`src/rtl/reg_file_sb.sv`:
```
// Register file with two read ports, one write port, hardwired-zero x0 and a
// per-register busy scoreboard (issue reserves, writeback releases).
module reg_file_sb #(
    parameter int DATA_WIDTH    = 32,
    parameter int ADDRESS_WIDTH = 5,
    parameter int SYNC_READ     = 0,
    parameter int BYPASS        = 1,
    parameter int DEBUG_REG     = 10
) (
    input  logic                     clk,
    input  logic                     rst,
    input  logic [ADDRESS_WIDTH-1:0] AD1,
    input  logic [ADDRESS_WIDTH-1:0] AD2,
    output logic [DATA_WIDTH-1:0]    RD1,
    output logic [DATA_WIDTH-1:0]    RD2,
    output logic                     RDY1,
    output logic                     RDY2,
    input  logic                     WE3,
    input  logic [ADDRESS_WIDTH-1:0] AD3,
    input  logic [DATA_WIDTH-1:0]    WD3,
    input  logic                     RSV_EN,
    input  logic [ADDRESS_WIDTH-1:0] RSV_AD,
    output logic [DATA_WIDTH-1:0]    a0,
    output logic [ADDRESS_WIDTH:0]   pending
);

    localparam int DEPTH = 1 << ADDRESS_WIDTH;
    localparam logic [ADDRESS_WIDTH-1:0] ZERO_IDX = {ADDRESS_WIDTH{1'b0}};
    localparam logic [ADDRESS_WIDTH-1:0] DBG_IDX  = ADDRESS_WIDTH'(DEBUG_REG);

    function automatic logic [ADDRESS_WIDTH:0] popcount(input logic [DEPTH-1:0] bits);
        logic [ADDRESS_WIDTH:0] cnt;
        cnt = {(ADDRESS_WIDTH+1){1'b0}};
        for (int i = 0; i < DEPTH; i++) begin
            cnt = cnt + {{ADDRESS_WIDTH{1'b0}}, bits[i]};
        end
        return cnt;
    endfunction

    logic [DATA_WIDTH-1:0]    mem_r [DEPTH];
    logic [DEPTH-1:0]         busy_r;
    logic [DEPTH-1:0]         busy_nxt_s;
    logic                     wr_fire_s;
    logic                     rsv_fire_s;
    logic [ADDRESS_WIDTH-1:0] rd_ad_s  [2];
    logic [DATA_WIDTH-1:0]    v_data_s [2];
    logic                     v_rdy_s  [2];

    assign wr_fire_s  = WE3 && (AD3 != ZERO_IDX);
    assign rsv_fire_s = RSV_EN && (RSV_AD != ZERO_IDX);
    assign rd_ad_s[0] = AD1;
    assign rd_ad_s[1] = AD2;

    // Scoreboard next state: writeback releases first so a same-index reservation wins.
    always_comb begin
        busy_nxt_s = busy_r;
        if (wr_fire_s) begin
            busy_nxt_s[AD3] = 1'b0;
        end else begin
            busy_nxt_s = busy_nxt_s;
        end
        if (rsv_fire_s) begin
            busy_nxt_s[RSV_AD] = 1'b1;
        end else begin
            busy_nxt_s = busy_nxt_s;
        end
        busy_nxt_s[0] = 1'b0;
    end

    // Register storage and busy bits; x0 is never written.
    always_ff @(posedge clk or posedge rst) begin
        if (rst) begin
            for (int i = 0; i < DEPTH; i++) begin
                mem_r[i] <= {DATA_WIDTH{1'b0}};
            end
            busy_r <= {DEPTH{1'b0}};
        end else begin
            if (wr_fire_s) begin
                mem_r[AD3] <= WD3;
            end
            busy_r <= busy_nxt_s;
        end
    end

    // Per-port read view: x0, then optional writeback forwarding, then storage.
    always_comb begin
        for (int p = 0; p < 2; p++) begin
            v_data_s[p] = {DATA_WIDTH{1'b0}};
            v_rdy_s[p]  = 1'b1;
            if (rd_ad_s[p] == ZERO_IDX) begin
                v_data_s[p] = {DATA_WIDTH{1'b0}};
                v_rdy_s[p]  = 1'b1;
            end else if ((BYPASS != 0) && wr_fire_s && (AD3 == rd_ad_s[p])) begin
                v_data_s[p] = WD3;
                v_rdy_s[p]  = 1'b1;
            end else begin
                v_data_s[p] = mem_r[rd_ad_s[p]];
                v_rdy_s[p]  = ~busy_r[rd_ad_s[p]];
            end
        end
    end

    generate
        if (SYNC_READ != 0) begin : g_sync_read
            logic [DATA_WIDTH-1:0] rd1_r;
            logic [DATA_WIDTH-1:0] rd2_r;
            logic                  rdy1_r;
            logic                  rdy2_r;

            // Registered read: operands appear the cycle after the address.
            always_ff @(posedge clk or posedge rst) begin
                if (rst) begin
                    rd1_r  <= {DATA_WIDTH{1'b0}};
                    rd2_r  <= {DATA_WIDTH{1'b0}};
                    rdy1_r <= 1'b1;
                    rdy2_r <= 1'b1;
                end else begin
                    rd1_r  <= v_data_s[0];
                    rd2_r  <= v_data_s[1];
                    rdy1_r <= v_rdy_s[0];
                    rdy2_r <= v_rdy_s[1];
                end
            end

            assign RD1  = rd1_r;
            assign RD2  = rd2_r;
            assign RDY1 = rdy1_r;
            assign RDY2 = rdy2_r;
        end else begin : g_comb_read
            assign RD1  = v_data_s[0];
            assign RD2  = v_data_s[1];
            assign RDY1 = v_rdy_s[0];
            assign RDY2 = v_rdy_s[1];
        end
    endgenerate

    assign a0      = mem_r[DBG_IDX];
    assign pending = popcount(busy_r);

endmodule

```
`config.mk`:
```
export PLATFORM = asap7
export DESIGN_NAME = reg_file_sb
export DESIGN_NICKNAME = d
export VERILOG_FILES = /design/src/rtl/reg_file_sb.sv
export SDC_FILE = /design/constraint.sdc
export NUM_CORES = 2
export LEC_CHECK = 0
export BUFFER_PORTS_ARGS = -buffer_cell BUFx2_ASAP7_75t_R
export CORE_MARGIN = 1.2
export CORE_UTILIZATION = 24
export CORNER = WC
export DETAILED_ROUTE_END_ITERATION = 7
export PLACE_DENSITY = 0.43
export SLEW_MARGIN = 20
export SYNTH_ARGS = -nofsm -noshare
export SYNTH_HDL_FRONTEND = slang
export SYNTH_SLANG_ARGS = --single-unit
```
`constraint.sdc`:
```
# times in ps, capacitances in fF
create_clock -name clk -period 10160 [get_ports clk]
set_input_delay 508 -clock clk [delete_from_list [all_inputs] [get_ports clk]]
set_output_delay 508 -clock clk [all_outputs]
set_load 1 [all_outputs]
```
`asap7_excerpts/config.mk`:
```
# Some lines of asap7/config.mk
# A value set with ?= is a default, which the design's own settings replace.
export DONT_USE_CELLS          = *x1p*_ASAP7* *xp*_ASAP7*
export DONT_USE_CELLS          += SDF* ICG*
export MIN_ROUTING_LAYER       ?= M2
export MIN_CLK_ROUTING_LAYER   ?= M4
export MAX_ROUTING_LAYER       ?= M7
```
`asap7_excerpts/tech.lef`:
```
# Some lines of asap7/lef/asap7_tech_1x_201209.lef
LAYER M2
  TYPE ROUTING ;
  DIRECTION HORIZONTAL ;
  WIDTH 0.018 ;
  PITCH 0.045 0.036 ;
END M2
LAYER M3
  TYPE ROUTING ;
  DIRECTION VERTICAL ;
  PITCH 0.036 ;
  WIDTH 0.018 ;
END M3
LAYER M4
  TYPE ROUTING ;
  DIRECTION HORIZONTAL ;
  PITCH 0.048 ;
  WIDTH 0.024 ;
END M4
LAYER M5
  TYPE ROUTING ;
  DIRECTION VERTICAL ;
  PITCH 0.048 ;
  WIDTH 0.024 ;
END M5
LAYER M6
  TYPE ROUTING ;
  DIRECTION HORIZONTAL ;
  PITCH 0.064 ;
  WIDTH 0.032 ;
END M6
LAYER M7
  TYPE ROUTING ;
  DIRECTION VERTICAL ;
  PITCH 0.064 ;
  WIDTH 0.032 ;
  TYPE ROUTING ;
  DIRECTION VERTICAL ;
END M7
# Some lines of asap7/lef/asap7sc7p5t_28_R_1x_220121a.lef
SITE asap7sc7p5t
  CLASS CORE ;
  SIZE 0.054 BY 0.270 ;
END asap7sc7p5t
```
`asap7_excerpts/setRC.tcl`:
```
# Some lines of asap7/setRC.tcl
# Resistance in kohm and capacitance in fF, per um of wire. Final timing uses extracted values instead.
set_layer_rc -layer M2 -resistance 4.62311E-02 -capacitance 1.84542E-01
set_layer_rc -layer M3 -resistance 3.63251E-02 -capacitance 1.53955E-01
set_layer_rc -layer M4 -resistance 2.03083E-02 -capacitance 1.89434E-01
set_layer_rc -layer M5 -resistance 1.93005E-02 -capacitance 1.71593E-01
set_layer_rc -layer M6 -resistance 1.18619E-02 -capacitance 1.76146E-01
set_layer_rc -layer M7 -resistance 1.25311E-02 -capacitance 1.47030E-01
set_wire_rc -signal -resistance 3.23151E-02 -capacitance 1.73323E-01
set_wire_rc -clock -resistance 5.13971E-02 -capacitance 1.44549E-01
```
`asap7_excerpts/cells.lib`:
```
/* Parts of the Liberty data used for synthesis and timing (excerpt, values as in the source). It
   holds, for a selection of cell families, the type with the most instances after synthesis. Some
   cells of the worst setup path after layout are included. Some of that path's arcs have their
   delay table, in full. All files have the units and conditions of the first. Everything else is
   left out. */
/* asap7/lib/NLDM/asap7sc7p5t_INVBUF_RVT_SS_nldm_220122.lib.gz */
library (asap7sc7p5t_INVBUF_RVT_SS_nldm_211120) {
  delay_model : table_lookup;
  capacitive_load_unit (1,ff);
  leakage_power_unit : "1pW";
  time_unit : "1ps";
  voltage_unit : "1V";
  nom_temperature : 100;
  nom_voltage : 0.63;
  operating_conditions (PVT_0P63V_100C) {
    process : 1;
    temperature : 100;
    voltage : 0.63;
  }
  lu_table_template (delay_template_7x7_x1) {
    variable_1 : input_net_transition;
    variable_2 : total_output_net_capacitance;
  }
  cell (BUFx2_ASAP7_75t_R) {
    area : 0.0729;
    leakage_power () {
      value : 1885.9;
    }
    pin (Y) {
      direction : output;
      function : "A";
    }
    pin (A) {
      direction : input;
      capacitance : 0.5065;
      rise_capacitance : 0.5065;
      fall_capacitance : 0.506375;
    }
  }
  cell (BUFx3_ASAP7_75t_R) {
    area : 0.08748;
    pin (Y) {
      direction : output;
      function : "A";
      timing () {
        related_pin : "A";
        timing_sense : positive_unate;
        timing_type : combinational;
        cell_rise (delay_template_7x7_x1) {
          index_1 ("5, 10, 20, 40, 80, 160, 320");
          index_2 ("1.44, 2.88, 5.76, 11.52, 23.04, 46.08, 92.16");
          values ( \
            "21.6123, 25.3873, 32.0785, 44.7256, 69.5331, 118.873, 217.384", \
            "23.3848, 27.1437, 33.8478, 46.5008, 71.3093, 120.657, 219.173", \
            "27.1431, 30.8771, 37.5719, 50.2205, 75.0318, 124.384, 222.905", \
            "33.8486, 37.6256, 44.2903, 56.9299, 81.7746, 131.14, 229.669", \
            "43.5504, 47.4832, 54.324, 67.0602, 91.8163, 141.166, 239.709", \
            "57.0291, 61.3566, 68.4197, 81.1013, 105.991, 155.123, 253.688", \
            "75.1665, 80.082, 87.7301, 100.672, 125.284, 174.562, 273.628" \
          );
        }
      }
    }
    pin (A) {
      direction : input;
      capacitance : 0.587707;
      rise_capacitance : 0.587656;
      fall_capacitance : 0.587707;
    }
  }
  cell (INVx1_ASAP7_75t_R) {
    area : 0.04374;
    leakage_power () {
      value : 707.158;
    }
    pin (Y) {
      direction : output;
      function : "!A";
    }
    pin (A) {
      direction : input;
      capacitance : 0.578766;
      rise_capacitance : 0.578766;
      fall_capacitance : 0.578112;
    }
  }
}
/* asap7/lib/NLDM/asap7sc7p5t_OA_RVT_SS_nldm_211120.lib.gz */
library (asap7sc7p5t_OA_RVT_SS_nldm_211120) {
  cell (OA21x2_ASAP7_75t_R) {
    area : 0.10206;
    leakage_power () {
      value : 2495.68;
    }
    pin (Y) {
      direction : output;
      function : "(A1 * B) + (A2 * B)";
    }
    pin (A1) {
      direction : input;
      capacitance : 0.513005;
      rise_capacitance : 0.508331;
      fall_capacitance : 0.513005;
    }
    pin (A2) {
      direction : input;
      capacitance : 0.542924;
      rise_capacitance : 0.542924;
      fall_capacitance : 0.542145;
    }
    pin (B) {
      direction : input;
      capacitance : 0.531608;
      rise_capacitance : 0.531608;
      fall_capacitance : 0.525547;
    }
  }
}
/* asap7/lib/NLDM/asap7sc7p5t_SEQ_RVT_SS_nldm_220123.lib */
library (asap7sc7p5t_SEQ_RVT_SS_nldm_220123) {
  cell (DFFASRHQNx1_ASAP7_75t_R) {
    area : 0.37908;
    leakage_power () {
      value : 4004.39;
    }
    pin (QN) {
      direction : output;
      function : "IQN";
    }
    pin (CLK) {
      direction : input;
      capacitance : 0.433982;
      rise_capacitance : 0.433982;
      fall_capacitance : 0.433396;
    }
    pin (D) {
      direction : input;
      capacitance : 0.527811;
      rise_capacitance : 0.527811;
      fall_capacitance : 0.521693;
    }
    pin (RESETN) {
      direction : input;
      capacitance : 0.704025;
      rise_capacitance : 0.704025;
      fall_capacitance : 0.701066;
    }
    pin (SETN) {
      direction : input;
      capacitance : 1.02641;
      rise_capacitance : 1.02641;
      fall_capacitance : 1.0259;
    }
    ff (IQN,IQNN) {
      clear : "!SETN";
      clocked_on : "CLK";
      next_state : "!D";
      preset : "!RESETN";
    }
  }
}
/* asap7/lib/NLDM/asap7sc7p5t_SIMPLE_RVT_SS_nldm_211120.lib.gz */
library (asap7sc7p5t_SIMPLE_RVT_SS_nldm_211120) {
  lu_table_template (delay_template_7x7_x1) {
    variable_1 : input_net_transition;
    variable_2 : total_output_net_capacitance;
  }
  cell (NAND2x1_ASAP7_75t_R) {
    area : 0.08748;
    leakage_power () {
      value : 1019.9;
    }
    pin (Y) {
      direction : output;
      function : "(!A) + (!B)";
      timing () {
        related_pin : "B";
        timing_sense : negative_unate;
        timing_type : combinational;
        cell_fall (delay_template_7x7_x1) {
          index_1 ("5, 10, 20, 40, 80, 160, 320");
          index_2 ("0.72, 1.44, 2.88, 5.76, 11.52, 23.04, 46.08");
          values ( \
            "9.04854, 12.295, 18.7377, 31.3295, 56.5121, 106.926, 207.685", \
            "10.6959, 13.9157, 20.2713, 32.9274, 58.1465, 108.504, 209.284", \
            "13.6523, 17.3212, 23.6727, 36.3268, 61.5266, 111.892, 212.49", \
            "17.6222, 22.6604, 30.5918, 43.5317, 68.4885, 118.522, 219.377", \
            "22.5577, 29.4689, 40.4363, 56.6554, 82.4762, 132.469, 232.882", \
            "28.3729, 38.0318, 53.0942, 75.6394, 108.877, 159.779, 261.03", \
            "34.65, 47.8183, 68.7592, 99.8869, 144.873, 213.552, 318.866" \
          );
        }
      }
    }
    pin (A) {
      direction : input;
      capacitance : 0.924899;
      rise_capacitance : 0.924899;
      fall_capacitance : 0.89242;
    }
    pin (B) {
      direction : input;
      capacitance : 0.924444;
      rise_capacitance : 0.924352;
      fall_capacitance : 0.924444;
    }
  }
}
```
# ---- The excerpt's cells in the synthesized netlist
# cell count total_area_um2
set synth_cell_usage {}
lappend synth_cell_usage {NAND2x1 1632 142.767}
lappend synth_cell_usage {OA21x2 1225 125.024}
lappend synth_cell_usage {DFFASRHQNx1 1023 387.799}
lappend synth_cell_usage {BUFx2 751 54.748}
lappend synth_cell_usage {INVx1 552 24.144}
lappend synth_cell_usage {BUFx3 60 5.249}
lappend synth_cell_usage {{other types (37)} 2146 233.863}
lappend synth_cell_usage {total 7389 973.594}

# ---- Slew, load and delay along the final worst setup path
# With extracted wires. A load is pins plus wire; the timer also models wire resistance, so a delay can differ from the table's value at that load.
dict set report layout_path_start {
  path_kind {input port to output port}
  port_arrival_ps 508.0
}
# cell pins edges input_wire_delay_ps input_slew_ps output_load_fF arc_delay_ps
set layout_arcs {}
lappend layout_arcs {BUFx8 A->Y rise->rise 0.2 0.6 50.93 56.5}
lappend layout_arcs {BUFx5 A->Y rise->rise 33.7 150.3 59.03 134.5}
lappend layout_arcs {BUFx5 A->Y rise->rise 23.8 205.7 54.05 124.1}
lappend layout_arcs {BUFx3 A->Y rise->rise 50.4 236.3 42.94 147.8}
lappend layout_arcs {NAND2x1 B->Y rise->fall 20.8 237.1 0.64 30.1}
lappend layout_arcs {OA211x2 C->Y fall->fall 0.1 46.0 0.97 67.9}
lappend layout_arcs {OR3x1 B->Y fall->fall 0.1 26.1 1.05 49.4}
lappend layout_arcs {AO33x2 B2->Y fall->fall 0.1 26.2 0.79 62.0}
lappend layout_arcs {OR3x1 B->Y fall->fall 0.1 23.2 0.60 45.4}
lappend layout_arcs {OA21x2 B->Y fall->fall 0.0 21.0 3.83 37.1}
lappend layout_arcs {BUFx2 A->Y fall->fall 1.9 35.8 2.62 42.0}
dict set report layout_path_end {
  arrival_ps 1436.9
  required_ps 9652.0
  slack_ps 8215.1
}

==> results by group <==
STA
  – Unrepaired setup endpoints after global routing: no
  – Final Critical Period: 1945 ps
  – Slew Limit Fails: 0
  – Slew Limit Headroom: 16.9%
  – Max frequency: 0.514 GHz
  – Worst-Margin Slew: 266 ps
  – Worst Skew: 0 ps
  – Final hold slack: 93.5 ps
  – Final worst path period share: 19.1%
  – Fin Setup TNS: 0 ps
  – Setup violations, final: 0
  – Final hold violation count: 0

Hold path
  – Worst Hold Class: flop to flop
  – Cells on Worst Hold Path: 1
  – Min-delay src: mem_r[416]
  – Hold Path Sink: mem_r[416]

Power
  – Sequential share of power: 34.1%
  – Sw Ratio: 31.9%
  – Static Leak: 10100 nW
  – P_sw: 0.000124 W
  – Clock power frac: 26.7%
  – Int Power: 0.000255 W
  – Total power: 0.000389 W
  – Part of the power in combinational logic: 39.2%
  – Max IR drop VDD: 590 uV
  – Pwr/cell area: 367 mW/mm^2

Setup path
  – CP arrival: 1437 ps
  – Reg2Reg Setup Slack: 9911 ps
  – Worst setup SP type: input pin
  – WP buf/inv: 5
  – Slowest-stage cell, CP: BUFx3
  – Crit-path cells: BUFx8 > BUFx5 > BUFx5 > BUFx3 > NAND2x1 > OA211x2 > OR3x1 > AO33x2 > OR3x1 > OA21x2 > BUFx2
  – Kind of critical path: input pin to output port
  – Crit Reg-Reg Startpoint: a0[8]
  – Crit path launch: AD2[0]
  – Crit-path leading delay family: buffers and inverters
  – Slowest stage delay, CP: 148 ps
  – Worst r2r dst: a0[8]
  – Critical path required time: 9652 ps
  – R2R depth: 2
  – Setup crit end kind: output port
  – Crit Path Max Fanout: 62

Place
  – Dpl cell area: 0.00101 sq mm
  – GPL Wtd Cong: 0.578
  – IO buf count: 158
  – Dpl hpwl: 25.0 mm

Synth
  – Cells after Synth: 7389
  – Synth Warn #: 1
  – Flop and latch count out of synthesis: 1023
  – Synth Area per Inst: 0.132 sq um
  – Count of cell types in the netlist: 43
  – Synth Flop Type: DFFASRHQNx1
  – Sequential area share after synthesis: 39.8%
  – Ys async rst share: 100%
  – Synthesized area: 974 sq um

Status
  – Status: finished clean

Cells and area
  – Filler cell count: 18100
  – Commonest non-fill, non-tap cell in the layout: NAND2x1
  – # nets final: 8160
  – Syn-to-layout area delta: 9.06%
  – Diodes inserted: 0
  – Fraction of layout cells with a size suffix above 1: 34.6%
  – Final Cell Area: 0.00106 sq mm
  – Commonest cells after routing, fill and taps aside: NAND2x1, OA21x2, DFFASRHQNx1, TIEHIx1, OA211x2

Run
  – Max cap viols: 0

GRT
  – Vias in the first global route: 65500
  – Global-route wire length before repair: 53.7 mm
  – Pin count of the biggest net entering global routing: 86
  – Overall Global Routing Usage: 10.8%
  – GRT Residual Overflow: 0

Routing
  – WL per Instance: 4.63 microns
  – Routed WL: 40.9 mm
  – Post-route ant nets: 0
  – TritonRoute pass-1 iters: 4
  – Post-route DRC: 0
  – Vias/cell: 9.27
  – Number of DRC markers in iteration 0: 2310
  – Via count: 82000

Clock tree
  – Worst-Skew Late Latency: 144 ps
  – CTS Sinks: 1023
  – CTS max path bufs: 3
  – CTS Hold Bufs: 0
  – H-tree depth: 3
  – CTS Buf Count: 70
  – Post_cts resized: 0
  – Worst-path clk slew: 24 ps
  – CTS tree: done
  – CTS root buf: BUFx16f
  – Setup repair bufs after CTS: 0

Floorplan
  – Core Area: 0.00404 sq mm
  – Die area: 0.00437 sq mm
  – Num ports: 160
  – Starting Density: 24.1%
  – Die Width: 66.1 microns
  – Die span in y: 66.1 microns
  – # rows: 235
-- layer usage --
layer,vias to the layer above,global-route usage (%),wire length (microns)
M7,-,0.0176,7
M6,2,0.0718,45
M5,12,1.51,824
M4,467,4.26,4990
M3,6151,21.3,19200
M2,49700,25.5,15800
M1,25600,-,-
-- cell families after synthesis --
group	Yosys count	share of synthesized area (%)
compound gates	2773	30.6
fa+ha+maj	26	0.530
other cells	2	0.00899
flops	1023	39.8
simple gates	2157	19.6
buf+inv	1392	9.11
xor+xnor	16	0.264
-- Yosys cell counts, types with 2 or more instances --
cell type | count | area share (%)
AND5x1 | 4 | 0.048
NOR2x1 | 26 | 0.23
BUFx2 | 751 | 5.6
NAND2x1 | 1632 | 15
AO221x1 | 54 | 0.81
OA211x2 | 765 | 9.2
BUFx12f | 6 | 0.16
AND2x4 | 2 | 0.030
OR5x1 | 5 | 0.060
BUFx4f | 8 | 0.096
OR4x1 | 123 | 1.3
OA21x2 | 1225 | 13
OR3x1 | 135 | 1.2
AO31x2 | 2 | 0.048
XNOR2x2 | 14 | 0.23
OA22x2 | 15 | 0.22
XOR2x2 | 2 | 0.033
OA31x2 | 18 | 0.40
AOI22x1 | 18 | 0.27
AND4x1 | 10 | 0.10
AO33x2 | 38 | 0.57
FAx1 | 24 | 0.50
OAI21x1 | 34 | 0.41
DFFASRHQNx1 | 1023 | 40
BUFx6f | 13 | 0.19
AO32x1 | 77 | 0.92
INVx1 | 552 | 2.5
AND2x2 | 87 | 0.78
AND3x1 | 64 | 0.58
BUFx3 | 60 | 0.54
AOI211x1 | 18 | 0.32
MAJx2 | 2 | 0.027
OA33x2 | 6 | 0.090
AOI21x1 | 11 | 0.13
AO21x1 | 491 | 4.4
OR2x2 | 67 | 0.60
-- final cells by class --
cell class | count | area (sq um) | area share (%)
Inverter | 554 | 24.6 | 2.32
Timing Repair Buffer | 435 | 47.9 | 4.51
Sequential cell | 1023 | 388 | 36.5
Multi-Input combinational cell | 4972 | 497 | 46.8
Tap cell | 707 | 20.6 | 1.94
Clock inverter | 21 | 2.30 | 0.217
Clock buffer | 107 | 36.8 | 3.46
Tie cell | 1024 | 44.8 | 4.22
-- power groups by stage --
stage	combinational, W	sequential, W	clock, W
final	0.000153	0.000133	0.000104
after global routing	0.000162	0.000134	0.000108
after CTS	0.000154	0.000133	0.000105
after detailed placement	0.000154	0.000134	0
after global placement	0.000153	0.000134	0
after floorplan	0.000125	0.000139	0
-- state kept, by name, indices dropped and copies added, names as in the netlist --
name	cells
a0	32
busy_r	31
mem_r	960
-- per-stage QoR --
stage	std cells	util (%)	worst slack, ps
2_1_floorplan	8411	-	4596
3_3_place_gp	8657	25.0	8313
3_5_place_dp	8677	25.1	8310
4_1_cts	8805	26.0	8303
5_1_grt	8843	26.3	8212
6_report	8843	26.3	8215
-- how the worst max path moves through the flow --
stage / end / slack, ps / cells past startpoint
final: RD2[18] / 8215 / 11
after CTS: pending[3] / 8303 / 19
after detailed placement: RD2[15] / 8310 / 11
after floorplan: a0[0] / 4596 / 1
after global placement: RD2[15] / 8313 / 11
after global routing: RD2[15] / 8212 / 11
No activity file was read; power rests on OpenSTA's default activity.
